`config.mk`:
```
export PLATFORM = ihp-sg13g2
export DESIGN_NAME = disp_page_sched
export DESIGN_NICKNAME = d
export VERILOG_FILES = /design/src/rtl/disp_page_sched_pkg.sv /design/src/rtl/disp_page_sched_clamp.sv /design/src/rtl/disp_page_sched.sv
export SDC_FILE = /design/constraint.sdc
export NUM_CORES = 1
export LEC_CHECK = 0
export ABC_AREA = 1
export BUFFER_PORTS_ARGS = -buffer_cell sg13g2_buf_2
export CAP_MARGIN = 10
export CORE_MARGIN = 20
export CORE_UTILIZATION = 55
export DETAILED_ROUTE_END_ITERATION = 16
export PLACE_DENSITY = 0.85
export SLEW_MARGIN = 30
export SYNTH_ARGS = -nofsm -noshare
export SYNTH_HDL_FRONTEND = slang
export SYNTH_HIERARCHICAL = 1
export SYNTH_SLANG_ARGS = --single-unit
```
`constraint.sdc`:
```
create_clock -name Clk -period 1.9 [get_ports Clk]
set_input_delay 0 -clock Clk [delete_from_list [all_inputs] [get_ports Clk]]
set_output_delay 0 -clock Clk [all_outputs]
set_load 0.02 [all_outputs]
```
`src/rtl/disp_page_sched_pkg.sv`:
```
// Shared constants and helpers for the display page scheduler.
package disp_page_sched_pkg;

  localparam int unsigned PG_W      = 2;
  localparam int unsigned NUM_PG    = 3;
  localparam int unsigned CLAMP_MAX = 99;

  localparam logic [PG_W-1:0] PG_STATUS = 2'd0;
  localparam logic [PG_W-1:0] PG_CONFIG = 2'd1;
  localparam logic [PG_W-1:0] PG_ALERT  = 2'd2;

  localparam logic [1:0] ST_IDLE   = 2'd0;
  localparam logic [1:0] ST_SHOW   = 2'd1;
  localparam logic [1:0] ST_SWITCH = 2'd2;

  // Highest-priority requester: alert > config > status (status when none).
  function automatic logic [PG_W-1:0] pick_win(input logic [NUM_PG-1:0] req);
    if (req[PG_ALERT])       return PG_ALERT;
    else if (req[PG_CONFIG]) return PG_CONFIG;
    else                     return PG_STATUS;
  endfunction

  // Page index to one-hot grant vector.
  function automatic logic [NUM_PG-1:0] pg_onehot(input logic [PG_W-1:0] pg);
    return 3'b001 << pg;
  endfunction

endpackage

```
`src/rtl/disp_page_sched_clamp.sv`:
```
// Combinational clamp of a page value to the two-digit range 0..99.
module page_clamp
  import disp_page_sched_pkg::*;
#(
  parameter int unsigned VAL_W = 7
) (
  input  logic [VAL_W-1:0] val,
  output logic [VAL_W-1:0] val_c
);

  // Saturate anything above the two-digit limit.
  always_comb begin
    val_c = val;
    if (32'(val) > CLAMP_MAX) val_c = VAL_W'(CLAMP_MAX);
  end

endmodule

```
`src/rtl/disp_page_sched.sv`:
```
// Shares one 4-digit display between status, config and alert pages with
// fixed priority, minimum dwell, a blank gap on page changes and alert blink.
module disp_page_sched
  import disp_page_sched_pkg::*;
#(
  parameter int unsigned VAL_W       = 7,
  parameter int unsigned DWELL_TICKS = 1000,
  parameter int unsigned BLINK_HALF  = 250,
  parameter int unsigned CNT_W       = 10
) (
  input  logic              Clk,
  input  logic              Rst,
  input  logic              tick,
  input  logic [2:0]        req,
  input  logic [VAL_W-1:0]  st_hi,
  input  logic [VAL_W-1:0]  st_lo,
  input  logic [VAL_W-1:0]  cf_hi,
  input  logic [VAL_W-1:0]  cf_lo,
  input  logic [VAL_W-1:0]  al_hi,
  input  logic [VAL_W-1:0]  al_lo,
  output logic [2:0]        grant,
  output logic [VAL_W-1:0]  out_hi,
  output logic [VAL_W-1:0]  out_lo,
  output logic              blank
);

  logic [1:0]       state_q, state_d;
  logic [PG_W-1:0]  pg_q, pg_d;
  logic [2:0]       grant_q, grant_d;
  logic [VAL_W-1:0] out_hi_q, out_hi_d;
  logic [VAL_W-1:0] out_lo_q, out_lo_d;
  logic             blank_q, blank_d;
  logic [CNT_W-1:0] dwell_q, dwell_d;
  logic [CNT_W-1:0] blink_cnt_q, blink_cnt_d;
  logic             blink_ph_q, blink_ph_d;

  logic [PG_W-1:0]  win_pg;
  logic             any_req;
  logic             leave_show;
  logic [PG_W-1:0]  sel_pg;
  logic [VAL_W-1:0] raw_hi, raw_lo;
  logic [VAL_W-1:0] hi_c, lo_c;

  // Arbitration: winner and the reasons to leave the shown page.
  always_comb begin
    win_pg     = pick_win(req);
    any_req    = |req;
    leave_show = (req[PG_ALERT] && (pg_q != PG_ALERT))
               || !req[pg_q]
               || ((dwell_q == '0) && any_req && (win_pg != pg_q));
    sel_pg     = (state_q == ST_SHOW) ? pg_q : win_pg;
  end

  // Source mux for the page about to be registered.
  always_comb begin
    raw_hi = '0;
    raw_lo = '0;
    case (sel_pg)
      PG_STATUS: begin raw_hi = st_hi; raw_lo = st_lo; end
      PG_CONFIG: begin raw_hi = cf_hi; raw_lo = cf_lo; end
      PG_ALERT:  begin raw_hi = al_hi; raw_lo = al_lo; end
      default:   begin raw_hi = '0;    raw_lo = '0;    end
    endcase
  end

  page_clamp #(.VAL_W(VAL_W)) u_clamp_hi (.val(raw_hi), .val_c(hi_c));
  page_clamp #(.VAL_W(VAL_W)) u_clamp_lo (.val(raw_lo), .val_c(lo_c));

  // Next-state and registered-output logic.
  always_comb begin
    state_d     = state_q;
    pg_d        = pg_q;
    grant_d     = grant_q;
    out_hi_d    = out_hi_q;
    out_lo_d    = out_lo_q;
    blank_d     = blank_q;
    dwell_d     = dwell_q;
    blink_cnt_d = blink_cnt_q;
    blink_ph_d  = blink_ph_q;

    case (state_q)
      ST_IDLE, ST_SWITCH: begin
        if (any_req) begin
          state_d     = ST_SHOW;
          pg_d        = win_pg;
          grant_d     = pg_onehot(win_pg);
          out_hi_d    = hi_c;
          out_lo_d    = lo_c;
          blank_d     = 1'b0;
          dwell_d     = CNT_W'(DWELL_TICKS);
          blink_cnt_d = CNT_W'(BLINK_HALF);
          blink_ph_d  = 1'b0;
        end else begin
          state_d = ST_IDLE;
          grant_d = '0;
          blank_d = 1'b1;
        end
      end
      ST_SHOW: begin
        if (leave_show) begin
          state_d = ST_SWITCH;
          grant_d = '0;
          blank_d = 1'b1;
        end else begin
          out_hi_d = hi_c;
          out_lo_d = lo_c;
          if (tick && (dwell_q != '0)) dwell_d = dwell_q - CNT_W'(1);
          if (pg_q == PG_ALERT) begin
            if (tick) begin
              if (blink_cnt_q <= CNT_W'(1)) begin
                blink_cnt_d = CNT_W'(BLINK_HALF);
                blink_ph_d  = ~blink_ph_q;
              end else begin
                blink_cnt_d = blink_cnt_q - CNT_W'(1);
              end
            end
            blank_d = blink_ph_d;
          end else begin
            blank_d = 1'b0;
          end
        end
      end
      default: begin
        state_d = ST_IDLE;
        grant_d = '0;
        blank_d = 1'b1;
      end
    endcase
  end

  // State and output registers with asynchronous reset.
  always_ff @(posedge Clk or posedge Rst) begin
    if (Rst) begin
      state_q     <= ST_IDLE;
      pg_q        <= PG_STATUS;
      grant_q     <= '0;
      out_hi_q    <= '0;
      out_lo_q    <= '0;
      blank_q     <= 1'b1;
      dwell_q     <= '0;
      blink_cnt_q <= '0;
      blink_ph_q  <= 1'b0;
    end else begin
      state_q     <= state_d;
      pg_q        <= pg_d;
      grant_q     <= grant_d;
      out_hi_q    <= out_hi_d;
      out_lo_q    <= out_lo_d;
      blank_q     <= blank_d;
      dwell_q     <= dwell_d;
      blink_cnt_q <= blink_cnt_d;
      blink_ph_q  <= blink_ph_d;
    end
  end

  assign grant  = grant_q;
  assign out_hi = out_hi_q;
  assign out_lo = out_lo_q;
  assign blank  = blank_q;

endmodule

```
After elaboration in Yosys (flattened, before gate mapping). Index checks and enable logic that the tools add are counted.

Word-level logic and storage cells: 90. Register bits: 43. Output and inout bits: 18. Input bits: 48.

Shift-type cells: 1. Equal/unequal tests: 13. Muxes and demuxes: 41. $add $sub $neg: 2. Magnitude comparators: 4. Bitwise logic cells: 1. Reductions and logical operators: 19.

Operator list (count): 10-bit two-way mux (8); 7-bit two-way mux (6); 7-bit one-hot mux with 3 select lines (2); 10-bit one-hot mux with 2 select lines (2); 7-bit one-hot mux with 2 select lines (2); 10-bit by 1-bit subtractor with 10-bit output, second input constant (2); 7-bit > comparator, second input constant (2); 1-bit two-way mux (11); 10-bit by 1-bit <= comparator with 1-bit output, second input constant (1); 10-bit zero test (1); 2-bit != test, second input constant (5); 10-bit nonzero test (1); 4-bit AND reduction (2); 2-bit equality test, second input constant (3); 2-bit two-way mux (3); 3-bit two-way mux (2); 3-bit one-hot mux with 2 select lines (1); 5-bit AND reduction (1); 2-bit by 1-bit equality test with 1-bit output, second input constant (2); 1-bit logical AND (4); 2-bit zero test (2); 2-bit by 1-bit != test with 1-bit output, second input constant (2); 1-bit one-hot mux with 2 select lines (2); 2-bit one-hot mux with 2 select lines (1); other kinds (12) (13).

Logic depth before layout (Yosys ltp). Gate-level depths: netlist of the first run.

Depth after elaboration: 9. Mapped depth: 15. Gate-level depth less buffers: 13.

Cells and area by module. The synthesis of the first run kept the hierarchy.

By module, submodules not included: disp_page_sched (times used 1, area an instance 4494.2 sq um, cells an instance 307, sequential area each 2106.5 sq um); page_clamp (times used 2, area an instance 125.2 sq um, cells an instance 15, sequential area each 0.0 sq um).

Worst setup path before layout of the first run. Ideal clock, no wire load.

Path kind: reg2reg. Start: register dwell_q[0]. End: register dwell_q[0]. Data arrival time: 1.253 ns. Stages on the path, launching flop included: 12. Required time: 1.773 ns. Path buffers: 2. Setup time: 0.127 ns. Slack: 0.520 ns. Clock period less this slack: 1.380 ns. Cells stage by stage: dfrbpq_1 -> nor2_2 -> nand4_1 -> nor4_2 -> nand4_1 -> nand2_2 -> nand2_2 -> buf_8 -> nand2b_2 -> buf_8 -> nand2_1 -> o21ai_1.

Cells in the longest elaborated chain, start to end: 6. Elaborated cells between the ends (all ways): 13. Classes of those cells: add/sub (1); eq/ne (2); mux (3); reduce/logical (7).

Ends and longest elaborated chain: from (decl) (RTL line disp_page_sched.sv:33) `logic [CNT_W-1:0] dwell_q, dwell_d;`; from (signal assigned) (RTL line disp_page_sched.sv:150) `dwell_q <= dwell_d;`; parallel branches: the longest is 6 deep, another holds 10-bit by 1-bit subtractor with 10-bit output.

Several ways; the timed one is not identified. The select of a mux whose other input is x is not followed. A chain may end at the register's enable or synchronous reset.

Final worst setup path of the first run.
Start: register dwell_q[0]. End: register blink_cnt_q[1].

Cells in the longest elaborated chain, start to end: 6.

Ends and longest elaborated chain: 10-bit zero test (RTL line disp_page_sched.sv:50) `|| ((dwell_q == '0) && any_req && (win_pg != pg_q));`; 1-bit logical AND (2 in series) (RTL line disp_page_sched.sv:50); 1-bit logical OR (RTL line disp_page_sched.sv:50); 2-bit != test (no line); 5-bit AND reduction (no line); to (signal assigned) (RTL line disp_page_sched.sv:151) `blink_cnt_q <= blink_cnt_d;`; to (decl) (RTL line disp_page_sched.sv:34) `logic [CNT_W-1:0] blink_cnt_q, blink_cnt_d;`.

No other way between the ends.

==> results, run 1 <==
- The min-delay analysis places its worst path in the category primary input to register.
- The number of antenna repair diodes is 0.
- In the detailed route, the total length drawn on Metal3 is 3.69 mm.
- The worst-margin pin slew is approximately 0.28 ns.
- The clock slew seen by the registers of the worst setup and hold paths is 0.04 ns.
- The kind of start point of the critical path is a register.
- The simple-gate area share of the yosys netlist is 0.338.
- In this run the static leakage power is ~190 nW.
- Compared with the post-synthesis result, the final layout area differs by 15.0%.
- After layout, the worst setup slack is 0.202 ns.
- At the worst endpoint, the required time is 2.01 ns.
- The dominant combinational cell family by area after synthesis is simple AND/OR/NAND/NOR gates.
- The highest signal layer in the routed design is Metal4.
- Summing every instance area after synthesis gives between 4000 and 5000 sq um.
- The TritonCTS clock tree is built.
- After detailed routing, the number of vias per cell comes to 5.63.
- The clock tree synthesis step divided the H-tree into 3 levels.
- The flow ran to the end, and the final reports show no timing, DRC or antenna violations.
- The critical hold path startpoint is req[2].
- Before CTS, the worst setup slack after placement is 0.228 ns.
- The total count of max-transition violations in the final report is 0.
- The complex-gate fraction of the synthesized area is 0.0673.
- Post-CTS repair changed the size of 0 cells.
- Setup violations remaining at the end of the flow were counted as 0.
- In this run the worst path has a maximum fanout of 8.
- The number of primary I/O pins is 66.
- The remaining number of nets flagged by the antenna check after routing is 0.
- The number of antenna violations at the first check in global routing is 0.
- The synthesized instance count is 337.
- For this block, the via count after detailed routing is 2,392.
- Wire segments on Metal4 add up to 254 microns in the final route.
- The worst max-slew margin expressed relative to the limit is 0.888.
- The number of library cell types mapped by synthesis is 29.
- The worst-case clock buffer depth is 2.
- Counting the fill cells in the layout gives 409.
- The setup TNS is 0 ns.
- The die outline width is about 130 microns.
- The wire length of the first global-routing pass is between 15 and 20 mm.
- After floorplanning, the core was divided into 23 placement rows.
- The floorplan step defined a core boundary enclosing just over 8000 sq um.
- In the final routing, the length of wire on Metal2 measures 5.47 mm.
- On the final layout, the worst clock skew is 0.00695 ns.
- Entering global routing, the biggest net connects 9 pins.
- Dividing the final minimum period by the clock period gives 0.894.
- Excluding fillers, the count of instances in the completed layout stands at 425.
- Wires add up to 9.41 mm.
- After global routing the overflow that remains totals 0.
- dfrbpq_1 takes more of the synthesized area than any other cell.
- The worst-skew pair later-pin latency is 0.23 ns.
- Of the total synthesized cell area, the portion taken by XOR and XNOR cells is 0.00306.
- The final layout net count is 470.
- The initial standard-cell utilization of the core is 0.589.
- The worst setup path is captured at a register.
- The number of buffers added by the clock tree synthesis step is 9.
- The DRC marker count from the first detailed-route iteration is 120.
- The critical path startpoint is dwell_q[0].
- Setup repair after global routing left no endpoint under its margin.
- The setup path with the least slack is of type register to register.
- The root buffer selected by CTS is buf_4.
- During synthesis, Yosys emitted a total of 5 warnings.
- The number of max-fanout violations in the final report is 0.
- Dividing the detail-routed wire length by the instance count gives about 22 microns.
- The count of port buffers added during placement is 65.
- The floorplan step set the die height to 133 microns.
- After synthesis the netlist holds a flip-flop and latch count of 43.
- In this run the power density over the cells is 765 nW/um^2.
- The cell count after placement is around 410.
- The minimum clock period after layout is approximately 1.7 ns.
- The routability congestion estimate from global placement is 0.531.
- The tool flagged a number of max-cap violations equal to 0.
- Hold timing on the final database bottoms out at a slack of 0.0167 ns.
- The total global-route track usage is 0.0759.
- The number of hold-slack violations in the final timing report is 0.
- In the routed design, unresolved DRC markers number 0.
- The number of global-route vias before repair came to between 2,000 and 2,500.
- After legalization and detailed placement, the total HPWL measured 7.59 mm.
- CTS saw 43 sinks.
- The first TritonRoute pass finished after 4 iterations.
- Across the VDD grid, the largest voltage drop is 9950 uV.
- Dividing the synthesized area by the synthesized cell count gives 14.1 sq um.
- Sorting the synthesized cells by area gives the leading types as dfrbpq_1 (44%), nand2_1 (15%), mux2_1 (5.4%).
- For this run, the register share of the synthesized area comes to 0.444.
- Based on the critical path, the design can be clocked at up to just under 600 MHz.
- The area of the die is 17,700 sq um.
- The synthesized netlist net count is 385.
- The number of well taps is 0.
- The ratio of cells with drive above 1 in the final layout is 0.214.
- Of the post-synthesis cell area, the dominant cell type holds 0.444.
- In this run the critical register-to-register path is launched from dwell_q[0].
- Of the post-synthesis cell area, the part taken by muxes is 0.0535.
- For the worst setup path, the data arrival time is 1.81 ns.
## sequential cells by signal (all words and copies together), names as in the netlist
signal and cells:
pg_q 2, out_lo 7, dwell_q 10, grant 3
blink_ph_q 1, blank 1, out_hi 7, state_q 2
blink_cnt_q 10
## layout make-up
type / instances / area (sq um) / share of cell area
inverter: 37 / 212 / 0.0389
clock inverter: 5 / 27.2 / 0.00499
clock buffer: 9 / 131 / 0.0239
timing repair buffer: 91 / 789 / 0.145
sequential: 43 / 2110 / 0.386
multi-input combinational: 240 / 2190 / 0.402
## worst paths after layout
kind,end,slack [ns],cells past startpoint
setup / recovery,blink_cnt_q[1],0.20,10
hold / removal,pg_q[1],0.02,3
setup reg to reg,blink_cnt_q[1],0.20,10
hold reg to reg,dwell_q[3],0.29,2
max in group asynchronous,grant[2],1.22,4
min in group asynchronous,blink_cnt_q[2],0.12,2
## synthesized netlist by cell type
cell type  count
nand2_2        8
nand2_1      100
nor2_2         4
inv_4          2
a221oi_1       1
inv_1         35
o21ai_1       23
a21oi_1        8
nand2b_2       1
a22oi_1        1
mux2_1        14
nor4_2         1
and3_1         3
nor2_1        16
buf_16         1
nand2b_1       2
buf_1         11
a21o_1         1
or2_1          2
nand4_1       13
nand3_1       22
nand3b_1       2
nor3_1         6
nor2b_1        8
buf_8          4
dfrbpq_1      43
and2_1         3
xnor2_1        1
buf_4          1
## cell usage in the layout, fill, tap and decap left out, drive strengths merged
cell type,instances
dfrbpq,43
xnor2,1
buf,99
a221oi,1
nor2,20
o21ai,23
mux2,14
nand3,22
nand4,13
nor4,1
nand2b,3
nor2b,8
dlygate4sd3,1
nand3b,2
and2,3
a22oi,1
and3,3
a21oi,8
inv,42
or2,2
nor3,6
nand2,108
a21o,1
## cell families (layout without fill, tap and decap cells)
logic type / count (synthesis) / after routing
AOI/OAI and AO/OA: 34 / 34
xor gates and xnor gates: 1 / 1
buffers and inverters: 54 / 142
DFF: 43 / 43
muxes: 14 / 14
and+or+nand+nor: 191 / 191
## through the flow
step	utilization	total power [mW]	instance area, sq um
4_1_cts	0.676	4.19	5440
3_3_place_gp	0.654	3.72	5270
2_1_floorplan	-	3.46	4740
6_report	0.678	4.18	5460
3_5_place_dp	0.654	3.81	5270
5_1_grt	0.678	4.46	5460
## repair_timing
item | CTS | global route
endpoints found under the hold margin | 1 | 0
setup buffers | 0 | 2
endpoints found under the setup margin | 0 | 4
hold buffers | 1 | 0
## critical path, stage by stage, from the launching register on
cell and delay, ns:
dfrbpq_1 0.21, nor2_2 0.09, nand4_1 0.21, nor4_2 0.23
nand4_1 0.19, nand2_2 0.11, nand2_2 0.12, nand3_1 0.09
buf_1 0.19, nand2_1 0.08, nand2_1 0.04
## report_power, final
| group | internal [mW] | switching (mW) |
|---|---|---|
| combinational | 0.757 | 1.05 |
| clock | 0.182 | 0.205 |
| sequential | 1.80 | 0.177 |
## metal layers
layer | track usage | vias to the layer above
Metal1 | - | 1288
Metal2 | 0.210 | 1053
Metal3 | 0.106 | 51
Metal4 | 0.000536 | 0
Metal5 | 0 | -
Note: power is estimated with default switching activity, not from simulation.
==> inputs of run 2 (changes only) <==
==> constraint.sdc (replaced) <==
create_clock -name Clk -period 1.6 [get_ports Clk]
set_input_delay 0 -clock Clk [delete_from_list [all_inputs] [get_ports Clk]]
set_output_delay 0 -clock Clk [all_outputs]
set_load 0.02 [all_outputs]
==> run 2 against run 1 <==
Against the previous run: via count is 3.2% higher; hold slack better by 0.069 ns; wire length rose by 0.39%; global-route usage increased by 0.063 points; worst setup slack got worse by 0.071 ns; combinational power up 28%; core utilization grew 1.6 points; sequential share of layout area shrank 0.89 points; first-iteration DRC count up 4.2%; sequential cell count unchanged; critical path type unchanged; critical endpoint is now out_lo[1]; largest power group unchanged.
==> results, run 2 (synthesis gave the netlist of run 1 again) <==
- The run finished with clean final reports.
- The DRC marker count from the first detailed-route iteration is 125 (+4.2%).
- The count of port buffers added during placement is 65 (unchanged).
- The worst max-slew margin expressed relative to the limit is 0.915 (+0.0272).
- The critical path in this run is classified as register to register.
- The data arrival time at the worst-slack endpoint was 1.58 ns (-0.23 ns).
- The worst-skew pair later-pin latency came to 0.23 ns (about the same).
- The total power density per cell area is 916 nW/um^2 (+20%).
- The worst setup path is captured at a register.
- The clock net sink count came to 43 (unchanged).
- The number of antenna repair diodes is 0 (unchanged).
- The fraction of power consumed by sequential logic is 0.461 (-0.014).
- The die outline width is 133 microns (unchanged).
- The number of cell rows was 23 (unchanged).
- The worst-case clock buffer depth is 2 (unchanged).
- The largest voltage drop on the vdd net is 8870 uV (-11%).
- The number of remaining DRC errors is 0 (unchanged).
- The timing-limited maximum frequency was 681 MHz (+16%).
- The detailed placer's ending HPWL is 7.55 mm (-0.52%).
- The post-route non-filler standard cell count is 431 (+1.4%).
- The aggregate routed wire length came to 9.44 mm (+0.39%).
- The number of setup buffers added after CTS is 0 (unchanged).
- The wire length of the first global-routing pass is 15.2 mm (+1.4%).
- The critical path's top delay family is simple AND/OR/NAND/NOR gates.
- The total power after layout was 5.12 mW (+23%).
- The top cell types in the final layout, fill and taps aside, are nand2_1 (100), buf_2 (68), dfrbpq_1 (43).
- The ratio of cells with drive above 1 in the final layout is 0.234 (+0.0202).
- The share of power burned in the clock network was 0.088 (-0.005).
- The remaining number of nets flagged by the antenna check after routing came to 0 (unchanged).
- The number of antenna violations at the first check in global routing is 0 (unchanged).
- The area of the die came to 17,700 sq um (unchanged).
- The clock slew seen by the registers of the worst setup and hold paths is 0.05 ns (about the same).
- The core area is 8050 sq um (unchanged).
- The final cycle utilization of the critical path is 0.918 (+0.0245).
- The area taken by multi-input logic gates is 2200 sq um (+0.41%).
- The setup TNS is 0 ns (unchanged).
- Compared with the post-synthesis result, the final layout area differs by 17.7%.
- The switching power of the nets is 1.74 mW (+21%).
- The largest incremental delay on the critical path was 0.20 ns (-0.03 ns).
- The remaining global-route overflow is 0 (unchanged).
- The share of total power in combinational logic was 0.451 (+0.018).
- The final cell area excluding filler cells is 5590 sq um (+2.4%).
- STA classifies the critical path startpoint as a register.
- The number of detailed-route iterations in the first pass is 4 (unchanged).
- The TritonCTS clock tree is built.
- The number of hold-slack violations in the final timing report is 0 (unchanged).
- The largest registers in the layout are blink_cnt_q (10), dwell_q (10).
- The total global-route track usage is 0.0765 (+0.000634).
- The leakage power total is 187 nW (-1.9%).
- The layout filler cell count is 407 (-0.49%).
- The required time at the endpoint of the critical path is 1.71 ns (-0.30 ns).
- The number of buffers added by the clock tree synthesis step is 9 (unchanged).
- The largest fanout of any net on the critical path is 8 (unchanged).
- The routability congestion estimate from global placement is 0.534 (+0.43%).
- The cell depth of the worst flop-to-flop path was 13 (+3).
- The buffering stage count on the worst path with inverters included is 3 (+2).
- The internal power is 3.38 mW (+23%).
- The switching portion of total power was 0.340 (-0.00313).
- The cell with the most instances on the worst path is nand2_1.
- For this design, the slowest cell found on the critical path is buf_1.
- The vias per cell is 5.73 (+1.7%).
- The total count of max-transition violations in the final report is 0 (unchanged).
- The worst-margin pin slew is 0.212 ns (-0.0681 ns).
- The number of well taps is 0 (unchanged).
- The via count is 2,468 (+3.2%).
- The standard cell area after detailed placement is 5390 sq um (+2.2%).
- The logic depth of the worst path, buffers included was 13 (+3).
- Traced cell by cell, the critical path runs through inv_1, nor2_2, nand2_1, o21ai_1, nor2b_1, buf_1, nand2_1, nand3_1, nand2_2, inv_4, nand2_2, nand2_1, mux2_1.
- The minimum clock period after layout is 1.47 ns (-0.229 ns).
- The max-cap violation count came to 0 (unchanged).
- The final layout net count is 476 (+1.3%).
- The number of levels the H-tree was split into was 3 (unchanged).
- The final critical-path setup slack is 0.131 ns (-0.0710 ns).
- The number of global-route vias before repair is 2,454 (+2.1%).
- The cell count after placement is 415 (+1.7%).
- The initial standard-cell utilization of the core came to 0.589 (unchanged).
- The root buffer cell chosen for the clock tree is buf_4.
- The number of primary I/O pins is 66 (unchanged).
- The number of failing setup endpoints in the final timing report is 0 (unchanged).
- The pin count of the biggest net entering global routing is 9 (unchanged).
- The die outline height is 133 microns (unchanged).
- Setup repair after global routing left no endpoint under its margin.
- The setup slack after placement is 0.0710 ns (-0.157 ns).
- The most common cell after layout, fill and taps aside is nand2_1.
- The detail-routed net length per standard cell is 21.9 microns (-1.0%).
- The worst hold path belongs to the class primary input to asynchronous set/reset pin.
- The worst clock skew was 0.00558 ns (-0.00137 ns).
- The number of max-fanout violations in the final report is 0 (unchanged).
- The sequential cell area came to 2110 sq um (unchanged).
run 2: cell types whose count changed in the layout (fill, tap and decap cells not counted):
cell           change
buf_8              +3
buf_1              -2
buf_2              +2
buf_4              +2
and2_1             -1
and2_2             +1
dlygate4sd3_1      +1
nor2_1             -1
nor2_2             +1
nor2b_1            -1
nor2b_2            +1
run 2: worst paths after layout:
path,startpoint,to,slack (ns)
worst max-delay path,state_q[0],out_lo[1],0.13
worst min-delay path,Rst,blink_cnt_q[4],0.09
worst max register to register,state_q[0],out_lo[1],0.13
worst min register to register,dwell_q[3],dwell_q[3],0.29
max in group asynchronous,Rst,out_hi[1],1.07
min in group Clk,al_lo[6],out_lo[6],0.09
run 2: area by class of cell:
class,instances,share of cell area
clock buffer,9,0.0234
clock inverter,5,0.00487
inverter,37,0.0380
multi-input combinational,240,0.394
sequential,43,0.377
timing repair buffer,97,0.163
run 2: through the flow:
step           hold WS [ns]   util
2_1_floorplan         0.113      -
6_report             0.0860  0.694
3_3_place_gp          0.213  0.669
3_5_place_dp          0.213  0.669
4_1_cts              0.0736  0.692
5_1_grt              0.0733  0.694
run 2: timing repair:
item,in CTS,in global routing
endpoints found under the setup margin,0,10
hold buffers,2,0
resized for setup,0,3
hold endpoints to repair,3,0
run 2: per-layer routing:
| metal | share of wire | wire, microns | GRT usage | vias to the layer above |
|---|---|---|---|---|
| Metal3 | 0.39 | 3650 | 0.108 | 67 |
| Metal1 | - | - | - | 1304 |
| Metal5 | 0 | 0 | 0 | - |
| Metal4 | 0.031 | 290 | 0 | 0 |
| Metal2 | 0.58 | 5510 | 0.211 | 1097 |
run 2: power groups by stage:
| stage | registers (mW) | logic (mW) | clock network [mW] |
|---|---|---|---|
| 2_1_floorplan | 2.42 | 1.69 | 0 |
| 3_3_place_gp | 2.36 | 2.21 | 0 |
| 4_1_cts | 2.36 | 2.30 | 0.466 |
| 5_1_grt | 2.39 | 2.56 | 0.504 |
| 6_report | 2.36 | 2.31 | 0.453 |
| 3_5_place_dp | 2.37 | 2.29 | 0 |
run 2: worst reg2reg max path, stage by stage (launching register included):
cell and delay, ns:
dfrbpq_1 0.19, inv_1 0.06, nor2_2 0.11, nand2_1 0.07, o21ai_1 0.09, nor2b_1 0.18
buf_1 0.20, nand2_1 0.09, nand3_1 0.09, nand2_2 0.07, inv_4 0.04, nand2_2 0.05
nand2_1 0.04, mux2_1 0.09
==> inputs of run 3 (changes only) <==
--- a/config.mk
+++ b/config.mk
@@ -17,3 +17,4 @@
 export SYNTH_HDL_FRONTEND = slang
 export SYNTH_HIERARCHICAL = 1
 export SYNTH_SLANG_ARGS = --single-unit
+export TNS_END_PERCENT = 20
==> constraint.sdc (replaced) <==
create_clock -name Clk -period 1.4 [get_ports Clk]
set_input_delay 0 -clock Clk [delete_from_list [all_inputs] [get_ports Clk]]
set_output_delay 0 -clock Clk [all_outputs]
set_load 0.02 [all_outputs]
==> run 3 against run 2 <==
Against the previous run: the flow now finishes with violations (negative setup slack); final area increased by 6.9%; maximum frequency up 3.3%; worst setup slack got worse by 0.15 ns; power up 25%; non-clock buffer count rose by 21; highest routed layer is now Metal5; clock power is 19% higher; sequential share of layout area is 2.3 points lower; clock-buffer cell count unchanged; largest cell class unchanged.
==> results, run 3 (synthesis gave the netlist of run 1 again) <==
- The number of antenna repair diodes is 0 (unchanged).
- The min-delay analysis places its worst path in the category primary input to register.
- The remaining global-route overflow is 0 (unchanged).
- The worst-case clock buffer depth is 2 (unchanged).
- The cell count after placement is 423 (+1.9%).
- The wire length on Metal2 is 5.89 mm (+6.9%).
- The setup slack of the most critical reg-to-reg path is -0.02 ns (-0.15 ns).
- The detail-routed net length per standard cell is 23.1 microns (+5.3%).
- The most common cell after layout, fill and taps aside is nand2_1.
- The wire length of the first global-routing pass came to 15.1 mm (-1.3%).
- The die outline height was 133 microns (unchanged).
- The die outline width came to 133 microns (unchanged).
- The kind of start point of the critical path is a register.
- The remaining number of nets flagged by the antenna check after routing was 0 (unchanged).
- The core area is 8050 sq um (unchanged).
- The initial standard-cell utilization of the core is 0.589 (unchanged).
- The standard cell area after detailed placement is 5470 sq um (+1.5%).
- The final critical-path setup slack was -0.0224 ns (-0.153 ns).
- The number of buffers added by the clock tree synthesis step is 9 (unchanged).
- The final cell area excluding filler cells is 5970 sq um (+6.9%).
- The leakage power total is 174 nW (-6.6%).
- Relative to the synthesized area, the layout overhead comes to 25.9%.
- The max-cap violation count was 0 (unchanged).
- The Metal3 routed wirelength came to 4.05 mm (+11%).
- The largest incremental delay on the critical path is 0.21 ns (about the same).
- The aggregate routed wire length came to 10.4 mm (+10%).
- The clock slew seen by the registers of the worst setup and hold paths was 0.05 ns (about the same).
- By startpoint and endpoint, the worst setup path is classified as register to register.
- The detailed placer's ending HPWL is 7.78 mm (+3.0%).
- The routability congestion estimate from global placement is 0.540 (+1.1%).
- The number of primary I/O pins was 66 (unchanged).
- The timing-limited maximum frequency is 703 MHz (+3.3%).
- The largest registers in the layout are blink_cnt_q (10), dwell_q (10).
- The worst clock skew is 0.0106 ns (+0.00506 ns).
- The post-route non-filler standard cell count is 452 (+4.9%).
- The setup slack after placement is -0.00729 ns (-0.0783 ns).
- The number of detailed-route iterations in the first pass was 4 (unchanged).
- The total power density per cell area is 1070 nW/um^2 (+17%).
- The worst-margin pin slew is 0.230 ns (+0.0178 ns).
- The number of levels the H-tree was split into is 3 (unchanged).
- The final layout net count is 497 (+4.4%).
- The pin count of the biggest net entering global routing is 9 (unchanged).
- The total count of max-transition violations in the final report was 0 (unchanged).
- The data arrival time at the worst-slack endpoint is 1.55 ns (-0.03 ns).
- The number of antenna violations at the first check in global routing is 0 (unchanged).
- The final worst hold slack came to 0.0334 ns (-0.0526 ns).
- The minimum clock period after layout is 1.42 ns (-0.0470 ns).
- The via count is 2,589 (+4.9%).
- The number of failing setup endpoints in the final timing report was 8 (+8).
- The library cells used most frequently in the layout, excluding fill and tap cells, are nand2_1 (81), buf_2 (78), dfrbpq_1 (40).
- The slowest library cell on the worst path is dfrbpq_2.
- The worst max-slew margin expressed relative to the limit was 0.908 (-0.00711).
- The count of port buffers added during placement was 65 (unchanged).
- STA classifies the critical path endpoint as a register.
- The worst-skew pair later-pin latency is 0.24 ns (about the same).
- The total global-route track usage is 0.0771 (+0.000577).
- The cell with the most instances on the worst path is nand2_2.
- The number of global-route vias before repair was 2,496 (+1.7%).
- The flow ran to the end, but the final reports show violations.
- The final reports fail on negative setup slack.
- The number of cell rows was 23 (unchanged).
- The root buffer selected by CTS is buf_4.
- The number of hold-slack violations in the final timing report is 0 (unchanged).
- The number of remaining DRC errors came to 0 (unchanged).
- The ratio of cells with drive above 1 in the final layout is 0.319 (+0.0842).
- The largest voltage drop on the vdd net is 14,500 uV (+63%).
- Walking the worst path, the cells encountered are inv_4, nor2_2, buf_2, a21oi_2, and2_2, buf_8, nand2_1, nand3_1, nor2_2, nand2_2, nand2_2, nand2_2, mux2_1.
- The final cycle utilization of the critical path is 1.02 (+0.0977).
- The clock net sink count is 43 (unchanged).
- The number of well taps is 0 (unchanged).
- The number of max-fanout violations in the final report is 0 (unchanged).
- The vias per cell is 5.73 (about the same).
- The required time at the endpoint of the critical path is 1.53 ns (-0.18 ns).
- The area of the die was 17,700 sq um (unchanged).
- The largest fanout of any net on the critical path was 5 (-3).
- TritonCTS built the clock tree.
- The total length of routed Metal4 wires is 464 microns (+60%).
- The DRC marker count from the first detailed-route iteration is 103 (-18%).
- Setup repair after global routing could not meet its margin everywhere.
run 3: cell types whose count changed in the layout (fill, tap and decap cells not counted), moves of 3 or more:
cell      before  now
buf_1         22   28
buf_2         68   78
buf_8          3    9
dfrbpq_1      43   40
dfrbpq_2       0    3
inv_1         40   36
inv_2          0    3
nand2_1      100   81
nand2_2        8   27
run 3: timing repair:
action | 4_1_cts | 5_1_grt
setup endpoints to repair | 5 | 34
endpoints found under the hold margin | 3 | 0
gates resized for setup | 4 | 47
hold buffers | 2 | 0
setup buffers | 0 | 14
pin swaps | 1 | 14
run 3: power breakdown:
part / total [mW] / switching (mW) / internal, mW
clock network: 0.541 / 0.294 / 0.247
registers: 2.71 / 0.252 / 2.46
logic: 3.16 / 1.64 / 1.53
run 3: cell type report:
class	instances	area [sq um]
Inverter	37	223
Sequential cell	43	2110
Fill cell	364	2080
Clock inverter	5	27.2
Multi-Input combinational cell	240	2280
Timing Repair Buffer	118	1200
Clock buffer	9	131
run 3: critical path, delay by kind of cell, from the launching register on:
| family | cells | cell delay (ns) |
|---|---|---|
| simple gates | 8 | 0.68 |
| buf+inv | 3 | 0.23 |
| flops | 1 | 0.21 |
| mux | 1 | 0.12 |
| compound gates | 1 | 0.08 |
run 3: final timing paths:
check,start,cells after the start,endpoint
min in group asynchronous,Rst,2,blink_cnt_q[3]
setup / recovery,state_q[0],13,out_hi[0]
max in group asynchronous,Rst,4,dwell_q[7]
hold / removal,req[2],4,grant[0]
setup reg to reg,state_q[0],13,out_hi[0]
hold reg to reg,dwell_q[8],2,dwell_q[8]
run 3: routing by layer:
metal / global-route usage / vias to the layer above / share of wire
Metal1: - / 1344 / -
Metal2: 0.206 / 1152 / 0.56
Metal3: 0.114 / 91 / 0.39
Metal4: 0 / 2 / 0.044
Metal5: 0 / - / 0.0021
run 3: per-stage QoR:
step                       util  setup TNS [ns]  power [mW]
after global routing      0.742           -1.83        6.81
after floorplan               -               0        4.70
after CTS                 0.704        -0.00268        5.97
final                     0.742         -0.0972        6.41
after detailed placement  0.679        -0.00729        5.40
after global placement    0.679               0        5.29
